===== config.mk =====
export PLATFORM = ihp-sg13g2
export DESIGN_NAME = spi_flash_responder
export DESIGN_NICKNAME = d
export VERILOG_FILES = /design/src/rtl/spi_flash_responder_pkg.sv /design/src/rtl/spi_sync_edge.sv /design/src/rtl/spi_flash_responder.sv
export SDC_FILE = /design/constraint.sdc
export NUM_CORES = 1
export LEC_CHECK = 0
export ABC_CLOCK_PERIOD_IN_PS = 1740
export BUFFER_PORTS_ARGS = -buffer_cell sg13g2_buf_2
export CAP_MARGIN = 40
export CORE_ASPECT_RATIO = 0.8
export CORE_MARGIN = 22
export CORE_UTILIZATION = 43
export DETAILED_ROUTE_END_ITERATION = 8
export GPL_TIMING_DRIVEN = 0
export RECOVER_POWER = 100
export SYNTH_ARGS = -nofsm -noshare
export SYNTH_HDL_FRONTEND = slang
export SYNTH_HIERARCHICAL = 1
export SYNTH_SLANG_ARGS = --single-unit
export TNS_END_PERCENT = 50

===== constraint.sdc =====
create_clock -name clk -period 1.74 [get_ports clk]
set_clock_uncertainty 0.1 [all_clocks]
set_input_delay 0.348 -clock clk [delete_from_list [all_inputs] [get_ports clk]]
set_output_delay 0.348 -clock clk [all_outputs]
set_load 0.03 [all_outputs]

===== src/rtl/spi_flash_responder_pkg.sv =====
// Shared opcodes, FSM state encoding and output mode for the SPI flash responder.
package spi_flash_responder_pkg;

    localparam logic [7:0] CMD_READ = 8'h03;
    localparam logic [7:0] CMD_FAST = 8'h0B;
    localparam logic [7:0] CMD_QOUT = 8'h6B;

    typedef enum logic [2:0] {
        StIdle,
        StCmd,
        StAddr,
        StDummy,
        StData,
        StIgnore
    } state_e;

    typedef enum logic {
        ModeSingle,
        ModeQuad
    } mode_e;

    function automatic logic [3:0] mode_oe(mode_e mode);
        return (mode == ModeQuad) ? 4'b1111 : 4'b0010;
    endfunction

endpackage


===== src/rtl/spi_sync_edge.sv =====
// Synchronizes CS_N, SCLK and MOSI into the system clock domain and flags SCLK edges and the
// start of a frame.
module spi_sync_edge #(
    parameter int unsigned SYNC_STAGES = 2
) (
    input  logic clk_i,
    input  logic rst_ni,
    input  logic cs_n_i,
    input  logic sclk_i,
    input  logic mosi_i,
    output logic cs_low_o,
    output logic cs_fall_o,
    output logic rise_o,
    output logic fall_o,
    output logic mosi_o
);

    logic [SYNC_STAGES-1:0] cs_sync_q;
    logic [SYNC_STAGES-1:0] sclk_sync_q;
    logic [SYNC_STAGES-1:0] mosi_sync_q;
    logic                   cs_prev_q;
    logic                   sclk_prev_q;
    logic                   cs_s;
    logic                   sclk_s;

    // CS resets to "selected" so a CS already low at reset release cannot look like a new frame.
    always_ff @(posedge clk_i) begin
        if (!rst_ni) begin
            cs_sync_q   <= '0;
            sclk_sync_q <= '0;
            mosi_sync_q <= '0;
            cs_prev_q   <= 1'b0;
            sclk_prev_q <= 1'b0;
        end else begin
            cs_sync_q[0]   <= cs_n_i;
            sclk_sync_q[0] <= sclk_i;
            mosi_sync_q[0] <= mosi_i;
            for (int i = 1; i < SYNC_STAGES; i++) begin
                cs_sync_q[i]   <= cs_sync_q[i-1];
                sclk_sync_q[i] <= sclk_sync_q[i-1];
                mosi_sync_q[i] <= mosi_sync_q[i-1];
            end
            cs_prev_q   <= cs_sync_q[SYNC_STAGES-1];
            sclk_prev_q <= sclk_sync_q[SYNC_STAGES-1];
        end
    end

    assign cs_s      = cs_sync_q[SYNC_STAGES-1];
    assign sclk_s    = sclk_sync_q[SYNC_STAGES-1];
    assign cs_low_o  = ~cs_s;
    assign cs_fall_o = cs_prev_q & ~cs_s;
    assign rise_o    = ~cs_s & sclk_s & ~sclk_prev_q;
    assign fall_o    = ~cs_s & ~sclk_s & sclk_prev_q;
    assign mosi_o    = mosi_sync_q[SYNC_STAGES-1];

endmodule


===== src/rtl/spi_flash_responder.sv =====
// SPI flash target: decodes 0x03/0x0B/0x6B reads and streams bytes from a 1-clk-latency memory
// in single-bit or quad-output mode.
module spi_flash_responder
    import spi_flash_responder_pkg::*;
#(
    parameter int unsigned ADDR_BITS   = 24,
    parameter int unsigned DUMMY_CLKS  = 8,
    parameter int unsigned SYNC_STAGES = 2
) (
    input  logic                 clk,
    input  logic                 rst_n,
    input  logic                 spi_cs_n,
    input  logic                 spi_sclk,
    input  logic [3:0]           spi_io_in,
    output logic [3:0]           spi_io_out,
    output logic [3:0]           spi_io_oe,
    output logic [ADDR_BITS-1:0] mem_addr,
    output logic                 mem_rd,
    input  logic [7:0]           mem_data,
    output logic                 busy,
    output logic                 bad_cmd
);

    logic cs_low, cs_fall, rise, fall, mosi;
    logic unused_io;

    state_e               state_q;
    mode_e                mode_q;
    logic                 dummy_en_q;
    logic [7:0]           cnt_q;
    logic [7:0]           cmd_q;
    logic [ADDR_BITS-1:0] addr_q;
    logic [7:0]           shift_q;
    logic [7:0]           next_byte_q;
    logic                 rd_pend_q;
    logic [3:0]           spi_io_out_q;
    logic [3:0]           spi_io_oe_q;
    logic [ADDR_BITS-1:0] mem_addr_q;
    logic                 mem_rd_q;
    logic                 busy_q;
    logic                 bad_cmd_q;

    logic [7:0]           opcode;
    logic [ADDR_BITS-1:0] addr_full;
    logic [7:0]           byte_src;
    logic                 last_unit;

    spi_sync_edge #(
        .SYNC_STAGES(SYNC_STAGES)
    ) u_sync (
        .clk_i    (clk),
        .rst_ni   (rst_n),
        .cs_n_i   (spi_cs_n),
        .sclk_i   (spi_sclk),
        .mosi_i   (spi_io_in[0]),
        .cs_low_o (cs_low),
        .cs_fall_o(cs_fall),
        .rise_o   (rise),
        .fall_o   (fall),
        .mosi_o   (mosi)
    );

    assign unused_io = ^spi_io_in[3:1];
    assign opcode    = {cmd_q[6:0], mosi};
    assign addr_full = {addr_q[ADDR_BITS-2:0], mosi};
    // The first unit of each byte comes from the prefetched byte, the rest from the shifter.
    assign byte_src  = (cnt_q == 8'd0) ? next_byte_q : shift_q;
    assign last_unit = (mode_q == ModeQuad) ? (cnt_q == 8'd1) : (cnt_q == 8'd7);

    always_ff @(posedge clk) begin
        if (!rst_n) begin
            state_q      <= StIdle;
            mode_q       <= ModeSingle;
            dummy_en_q   <= 1'b0;
            cnt_q        <= '0;
            cmd_q        <= '0;
            addr_q       <= '0;
            shift_q      <= '0;
            next_byte_q  <= '0;
            rd_pend_q    <= 1'b0;
            spi_io_out_q <= '0;
            spi_io_oe_q  <= '0;
            mem_addr_q   <= '0;
            mem_rd_q     <= 1'b0;
            busy_q       <= 1'b0;
            bad_cmd_q    <= 1'b0;
        end else begin
            mem_rd_q  <= 1'b0;
            bad_cmd_q <= 1'b0;
            rd_pend_q <= mem_rd_q;
            if (rd_pend_q) begin
                next_byte_q <= mem_data;
            end

            if (state_q != StIdle && !cs_low) begin
                state_q      <= StIdle;
                spi_io_out_q <= '0;
                spi_io_oe_q  <= '0;
                busy_q       <= 1'b0;
            end else begin
                case (state_q)
                    StIdle: begin
                        if (cs_fall) begin
                            state_q <= StCmd;
                            cnt_q   <= '0;
                            busy_q  <= 1'b1;
                        end
                    end
                    StCmd: begin
                        if (rise) begin
                            cmd_q <= opcode;
                            cnt_q <= cnt_q + 8'd1;
                            if (cnt_q == 8'd7) begin
                                cnt_q <= '0;
                                case (opcode)
                                    CMD_READ: begin
                                        state_q    <= StAddr;
                                        mode_q     <= ModeSingle;
                                        dummy_en_q <= 1'b0;
                                    end
                                    CMD_FAST: begin
                                        state_q    <= StAddr;
                                        mode_q     <= ModeSingle;
                                        dummy_en_q <= (DUMMY_CLKS != 0);
                                    end
                                    CMD_QOUT: begin
                                        state_q    <= StAddr;
                                        mode_q     <= ModeQuad;
                                        dummy_en_q <= (DUMMY_CLKS != 0);
                                    end
                                    default: begin
                                        state_q   <= StIgnore;
                                        bad_cmd_q <= 1'b1;
                                        busy_q    <= 1'b0;
                                    end
                                endcase
                            end
                        end
                    end
                    StAddr: begin
                        if (rise) begin
                            addr_q <= addr_full;
                            cnt_q  <= cnt_q + 8'd1;
                            if (cnt_q == 8'(ADDR_BITS - 1)) begin
                                cnt_q      <= '0;
                                mem_addr_q <= addr_full;
                                mem_rd_q   <= 1'b1;
                                state_q    <= dummy_en_q ? StDummy : StData;
                            end
                        end
                    end
                    StDummy: begin
                        if (rise) begin
                            cnt_q <= cnt_q + 8'd1;
                            if (cnt_q == 8'(DUMMY_CLKS - 1)) begin
                                cnt_q   <= '0;
                                state_q <= StData;
                            end
                        end
                    end
                    StData: begin
                        if (fall) begin
                            spi_io_oe_q  <= mode_oe(mode_q);
                            spi_io_out_q <= (mode_q == ModeQuad) ? byte_src[7:4]
                                                                 : {2'b00, byte_src[7], 1'b0};
                            shift_q      <= (mode_q == ModeQuad) ? {byte_src[3:0], 4'h0}
                                                                 : {byte_src[6:0], 1'b0};
                            cnt_q        <= last_unit ? 8'd0 : cnt_q + 8'd1;
                            if (cnt_q == 8'd0) begin
                                mem_addr_q <= mem_addr_q + ADDR_BITS'(1);
                                mem_rd_q   <= 1'b1;
                            end
                        end
                    end
                    StIgnore: begin
                        spi_io_oe_q <= '0;
                    end
                    default: begin
                        state_q <= StIdle;
                    end
                endcase
            end
        end
    end

    assign spi_io_out = spi_io_out_q;
    assign spi_io_oe  = spi_io_oe_q;
    assign mem_addr   = mem_addr_q;
    assign mem_rd     = mem_rd_q;
    assign busy       = busy_q;
    assign bad_cmd    = bad_cmd_q;

endmodule


==> results of run 1 <==
==> critical path: cells and delay by family (launching register included) <==
| family | cells | cell delay (ns) |
|---|---|---|
| simple gates | 3 | 0.37 |
| flops | 1 | 0.17 |
| buf+inv | 5 | 0.60 |
| xor+xnor | 1 | 0.12 |
| compound gates | 2 | 0.20 |
==> sequential cells by signal, summed over array words and instances, names as in the netlist <==
name,cells
bad_cmd,1
dummy_en_q,1
u_sync/sclk_prev_q,1
state_q,3
addr_q,23
cmd_q,7
next_byte_q,8
u_sync/mosi_sync_q,2
rd_pend_q,1
u_sync/cs_sync_q,2
mem_addr,24
mode_q,1
busy,1
u_sync/sclk_sync_q,2
cnt_q,8
spi_io_out,4
mem_rd,1
u_sync/cs_prev_q,1
spi_io_oe,2
shift_q,7
==> cells by family (layout without fill, tap and decap cells) <==
group | count (synthesis) | after routing
multiplexers | 42 | 42
XOR/XNOR | 6 | 6
flip-flops | 100 | 100
other | 2 | 100
buffers and inverters | 63 | 186
AO/OA/AOI/OAI | 123 | 123
AND/OR/NAND/NOR | 251 | 251
==> path summary, 6_finish.rpt <==
| path | start | end | slack [ns] |
|---|---|---|---|
| max | state_q[2] | cnt_q[7] | 0.06 |
| min | spi_io_in[0] | u_sync/mosi_sync_q[0] | 0.10 |
| max reg2reg | state_q[2] | cnt_q[7] | 0.06 |
| min reg2reg | u_sync/sclk_sync_q[0] | u_sync/sclk_sync_q[1] | 0.16 |
==> cell usage after synthesis (13+ instances only) <==
cell type  instances
a21oi_1           57
nor2_1            46
nor3_1            15
nand2_1           43
buf_1             31
dfrbpq_1         100
and2_1            58
o21ai_1           37
inv_1             17
nand4_1           13
a22oi_1           15
nand2b_1          25
mux2_1            42
nand3_1           25
==> cell type report <==
type	count	area, um^2
Buffer	44	434
Clock buffer	17	749
Clock inverter	12	65.3
Fill cell	1287	10100
Inverter	19	107
Multi-Input combinational cell	422	4310
Sequential cell	100	4900
Tie cell	100	726
Timing Repair Buffer	94	789
==> power breakdown <==
part / internal [mW] / switching (mW) / total (mW)
sequential: 3.12 / 0.00334 / 3.13
combinational: 0.0364 / 0.0793 / 0.116
clock: 1.40 / 0.718 / 2.12
==> stage by stage <==
step	hold slack [ns]	instance area, um^2
CTS	0.0860	12000
finish	0.104	12100
global route	0.0790	12100
floorplan	0.149	10400
detailed placement	0.157	11100
global placement	0.152	10900
==> metal layers <==
layer,vias up,GRT usage,routed length (um)
Metal5,-,0,6
Metal1,2433,-,-
Metal4,2,0.00144,835
Metal2,2072,0.184,10200
Metal3,165,0.118,9060
==> what timing repair did <==
item                                    CTS  global route
setup buffers                            10             5
pin swaps                                 7             7
endpoints found under the setup margin   42            43
gates resized for setup                  14            22
==> impl_results.md, run 1 <==
* Power Density at around 440 mW/mm^2
* WS Path Type: register to register
* ANT cells at 0
* Clk sink count at 100
* Fin crit period at 1.68 ns
* CP max FO at 8
* Syn Std Cell Area at 0.00974 mm^2
* Worst Max-Slew Pin Slew at 0.323 ns
* Ratio of cells with drive above 1 in the final layout at 0.100
* Worst-path cell chain: buf_2 > buf_2 > nor3_2 > buf_8 > a22oi_1 > a21oi_2 > buf_2 > buf_2 > nand4_1 > xor2_1 > nor2_1
* Register-to-Register Path Depth at 11
* Initial Util at 0.438
* Nets at 814
* Main combinational cell family by area after synthesis: simple AND/OR/NAND/NOR gates
* Num rows at 35
* Final setup vio count at 0
* Port bufs at 47
* Worst Hold Depth at 2
* Synth Flop Type: dfrbpq_1
* Total CTS buffers at 17
* Worst skew pair latency at ~0.3 ns
* Vias in the first global route at 4807
* Post-place setup slack at -0.441 ns
* Root Buffer: buf_8
* Slew HR at 0.871
* Cell variety after synth at 34
* Half-perimeter wire length after placement at 15100 um
* DRC viols at 0
* Die width at 212 um
* Area delta synth->final at 24.1%
* F_max at 595 MHz
* XOR/XNOR Fraction of Synth Area at 0.00894
* Setup crit start kind: register
* Count of pins over their slew limit at 0
* Htree depth at 4
* Most common cell after layout, fill and taps aside: tiehi
* Worst min path class: input port to register
* Failing checks: max-fanout violations
* Clock transition at path regs at 0.03 ns
* Post-synthesis mux area share at 0.0783
* Critical Path RT at 1.82 ns
* I/O Pins at 51
* Antenna-violating nets left at 0
* Well-Tap Cells at 0
* Top cells by area, synth: dfrbpq_1 (50%), mux2_1 (7.8%), and2_1 (5.4%)
* Syn_area_per_cell at around 17 um^2
* Iter 0 DRT Violations at 260
* Status: complete, but fails checks
* Synth warnings at 4
* PnR worst setup slack at 0.0580 ns
* IR drop worst, VDD at 0.00649 V
* Vias at roughly 4700
* Final Core Density at 0.544
* Sequential-to-total area share from yosys stat at 0.503
* Total Wirelength at between 20000 and 25000 um
* Worst setup EP type: register
* Critical path data arrival time at 1.76 ns
* Synth Instances at between 500 and 600
* CTS tree: built
* Initial antenna violation count at 0
* Setup TNS at 0 ns
* Max Buffers Root-to-Sink at 2
* GRT Util Overall at 0.0738
* Slowest stage delay, CP at 0.18 ns
* Wire per inst at 24.9 um
* Max-cap violations at 0
* Finished Layout Cells at 808
* Unrepaired setup endpoints after global routing: true
* First-pass GRT wire length at 31900 um
* Yosys reg bits at 100
* Total gr overflow at 0
* Die height at ~180 um
* Vias per cell at 5.78
* Simple-gate portion of the synthesized area at 0.229
* Largest net degree at the start of global routing at 17
* Core box area at between 0.02 and 0.025 mm^2
* Post-synthesis compound-gate area fraction at 0.124
* Pleak at a little under 700 nW
* Die area at 0.0379 mm^2
* Yosys top cell by area: dfrbpq_1
* Most frequent cells in the layout: tiehi (100), dfrbpq_1 (98), buf_1 (91)
* DRT Pass-1 Iters at 5
* Max-fanout violation count at 1
* Tot Pwr at 5.36 mW
* CP max-delay cell: nor3_2
* Post-CTS Hold Fix Bufs at 0
* Top-area cell type share of the netlist area at 0.503
* Placed instance count at between 700 and 800
* Fin crit share at 0.967
* Final hold vios at 0
* Gpl congestion at around 0.48
* Most frequent CP cell: buf_2
Power figures use the tool's default switching activity.
==> run 2: changes to the inputs <==
--- a/config.mk
+++ b/config.mk
@@ -16,6 +16,5 @@
 export RECOVER_POWER = 100
 export SYNTH_ARGS = -nofsm -noshare
 export SYNTH_HDL_FRONTEND = slang
-export SYNTH_HIERARCHICAL = 1
 export SYNTH_SLANG_ARGS = --single-unit
 export TNS_END_PERCENT = 50
==> run 2 against run 1 <==
Compared with the run above:
- the run still ends with max-fanout violations unresolved
- maximum frequency grew 0.98%
- setup slack gained 0.016 ns
- global-route usage grew 0.41 points
- combinational power is essentially flat
- critical path type unchanged
- highest routed layer unchanged
==> impl_results.md, run 2 <==
* Status: complete, but fails checks
* Failing checks: max-fanout violations
* CTS tree: built
* Worst skew pair latency at 0.30 ns (about the same)
* Critical path data arrival time at 1.75 ns (about the same)
* Die width at 213 um (+0.40%)
* Synth Instances at 611 (+4.1%)
* Synth warnings at 1 (-3)
* Critical path endpoint: shift_q[5]
* Setup crit start kind: register
* Root Buffer: buf_8
* Worst-path cell chain: or4_1 > buf_1 > nand2b_1 > nor4_1 > buf_2 > mux2_1 > a22oi_1 > nand2_1
* Fin crit share at 0.957 (-0.00934)
* Area delta synth->final at 24.5%
* Finished Layout Cells at 832 (+3.0%)
* Htree depth at 4 (unchanged)
* Most frequent cells in the layout: buf_1 (106), tiehi (100), dfrbpq_1 (98)
* Num rows at 35 (unchanged)
* WS Path Type: register to register
* ANT cells at 0 (unchanged)
* Worst min path class: input port to register
* Pleak at 693 nW (+1.0%)
* Yosys top cell by area: dfrbpq_1
* Final setup vio count at 0 (unchanged)
* Hold Startpoint: spi_cs_n
* Worst setup path startpoint: cnt_q[3]
* Most common cell after layout, fill and taps aside: buf_1
* Cell variety after synth at 34 (unchanged)
* Synth top cells by count: dfrbpq_1 (100), a21oi_1 (55), nand2_1 (48), o21ai_1 (48), nor2_1 (46)
* Top-area cell type share of the netlist area at 0.498 (-0.00499)
* Clk sink count at 100 (unchanged)
* Total gr overflow at 0 (unchanged)
* Filler cell count at 1280 (-0.54%)
* Fin crit period at 1.67 ns (-0.0163 ns)
* Clock transition at path regs at 0.03 ns (about the same)
* Reg2reg start: cnt_q[3]
* Endpoint of the worst register-to-register path: shift_q[5]
* CP max FO at 8 (unchanged)
* Syn Std Cell Area at 0.00984 mm^2 (+1.0%)
* Max-fanout violation count at 1 (unchanged)
* Register-to-Register Path Depth at 8 (-3)
* Initial Util at 0.440 (+0.00189)
* F_max at 600 MHz (+0.98%)
* Slowest stage delay, CP at 0.21 ns (+0.03 ns)
* Gpl congestion at 0.497 (+2.7%)
* Crit-path leading delay family: simple AND/OR/NAND/NOR gates
* CP max-delay cell: dfrbpq_1
* I/O Pins at 51 (unchanged)
* Antenna-violating nets left at 0 (unchanged)
* Stages on the worst setup path at 8 (-3)
* Final hold vios at 0 (unchanged)
* Power Density at 436 mW/mm^2 (-1.6%)
* GRT Util Overall at 0.0779 (+0.00408)
* Total Wirelength at 21900 um (+8.8%)
* Count of pins over their slew limit at 0 (unchanged)
* DRT Pass-1 Iters at 4 (-1)
* First-pass GRT wire length at 33600 um (+5.4%)
* Iter 0 DRT Violations at 263 (+1.2%)
* Sequential-to-total area share from yosys stat at 0.498 (-0.00499)
* IR drop worst, VDD at 0.0110 V (+70%)
* Half-perimeter wire length after placement at 17000 um (+12%)
* Die height at 179 um (+0.38%)
* Total CTS buffers at 17 (unchanged)
* Slew HR at 0.896 (+0.0251)
* Vias in the first global route at 4997 (+4.0%)
* Largest net degree at the start of global routing at 17 (unchanged)
* Nets at 838 (+2.9%)
* Vias per cell at 5.93 (+2.6%)
* Critical Path RT at 1.82 ns (about the same)
* Vias at 4934 (+5.6%)
* DRC viols at 0 (unchanged)
* Max Buffers Root-to-Sink at 2 (unchanged)
* Die area at 0.0382 mm^2 (+0.78%)
* Most numerous cell in the Yosys netlist: dfrbpq_1
* Worst reg2reg setup slack at 0.07 ns (+0.02 ns)
* Initial antenna violation count at 0 (unchanged)
* Syn_area_per_cell at 16.1 um^2 (-3.0%)
* Yosys reg bits at 100 (unchanged)
* Top cells by area, synth: dfrbpq_1 (50%), mux2_1 (5.9%), a21oi_1 (5.1%)
* Core box area at 0.0224 mm^2 (+0.57%)
* Max reg flops at 24 (unchanged)
* Worst setup EP type: register
* Buf/Inv on CP at 2 (-3)
* Placed instance count at 796 (+4.2%)
* Well-Tap Cells at 0 (unchanged)
* Port bufs at 46 (-2.1%)
* Worst Max-Slew Pin Slew at 0.260 ns (-0.0629 ns)
* Synth Flop Type: dfrbpq_1
* Wire per inst at 26.3 um (+5.7%)
* Ratio of cells with drive above 1 in the final layout at 0.0962 (-0.00409)
* Max-cap violations at 0 (unchanged)
* Setup TNS at 0 ns (unchanged)
## run 2: changes by cell type after synthesis, sizes merged, moves of 5 or more
cell,delta
nor4,+6
nor2b,+9
mux2,-10
o21ai,+11
buf,+13
a22oi,+12
and2,-16
nand2,+6
nand2b,-5
## run 2: metal layers
layer	wire, um	vias up	global-route usage
Metal5	46	-	0
Metal4	623	2	0.000598
Metal3	10400	150	0.131
Metal2	10800	2245	0.187
Metal1	-	2537	-
## run 2: how the worst min path moves through the flow
stage / slack [ns] / to / cells past startpoint
2_1_floorplan: 0.15 / u_sync.cs_sync_q[1] / 1
3_3_place_gp: 0.15 / u_sync.cs_sync_q[1] / 1
3_5_place_dp: 0.15 / u_sync.cs_sync_q[1] / 1
6_report: 0.10 / u_sync.cs_sync_q[0] / 2
5_1_grt: 0.08 / u_sync.mosi_sync_q[0] / 2
4_1_cts: 0.09 / u_sync.mosi_sync_q[0] / 2
## run 2: report_power, final
| part | internal, mW | switching, mW | total [mW] |
|---|---|---|---|
| combinational | 0.0302 | 0.0867 | 0.117 |
| clock | 1.40 | 0.702 | 2.10 |
| sequential | 3.12 | 0.00312 | 3.12 |
## run 2: kinds of logic after synthesis
logic type | Yosys count | synth area share
compound gates | 143 | 0.142
simple gates | 257 | 0.237
buf+inv | 77 | 0.0611
flops | 100 | 0.498
other cells | 1 | 0.000738
xor+xnor | 1 | 0.00148
mux | 32 | 0.0590
## run 2: cell type report
type | instances | area (um^2) | area share
tie | 100 | 726 | 0.0593
clock buffer | 17 | 749 | 0.0612
sequential | 100 | 4900 | 0.400
inverter | 20 | 109 | 0.00889
clock inverter | 12 | 65.3 | 0.00533
timing repair buffer | 98 | 867 | 0.0708
buffer | 52 | 443 | 0.0362
multi-input combinational | 433 | 4380 | 0.358
## run 2: worst reg2reg max path, stage by stage (launching register included)
cell      delay [ns]
dfrbpq_1        0.21
or4_1           0.21
buf_1           0.15
nand2b_1        0.14
nor4_1          0.17
buf_2           0.20
mux2_1          0.21
a22oi_1         0.10
nand2_1         0.06
## run 2: through the flow
stage	utilization	worst slack (ns)	total power, mW	hold WS (ns)	instance area, um^2
finish	0.548	0.0743	5.34	0.103	12200
global route	0.548	-0.00671	5.48	0.0776	12200
CTS	0.545	0.00149	5.37	0.0928	12200
detailed placement	0.504	-0.427	3.26	0.153	11300
global placement	0.491	0.0789	3.25	0.152	11000
floorplan	-	0.277	3.22	0.149	10600
## run 2: timing repair
action                                  in CTS  in global routing
gates resized for setup                     22                 30
setup buffers                                6                  6
endpoints found under the setup margin      40                 51
pin swaps                                    3                  8
endpoints found under the hold margin        0                  0
hold buffers                                 0                  0
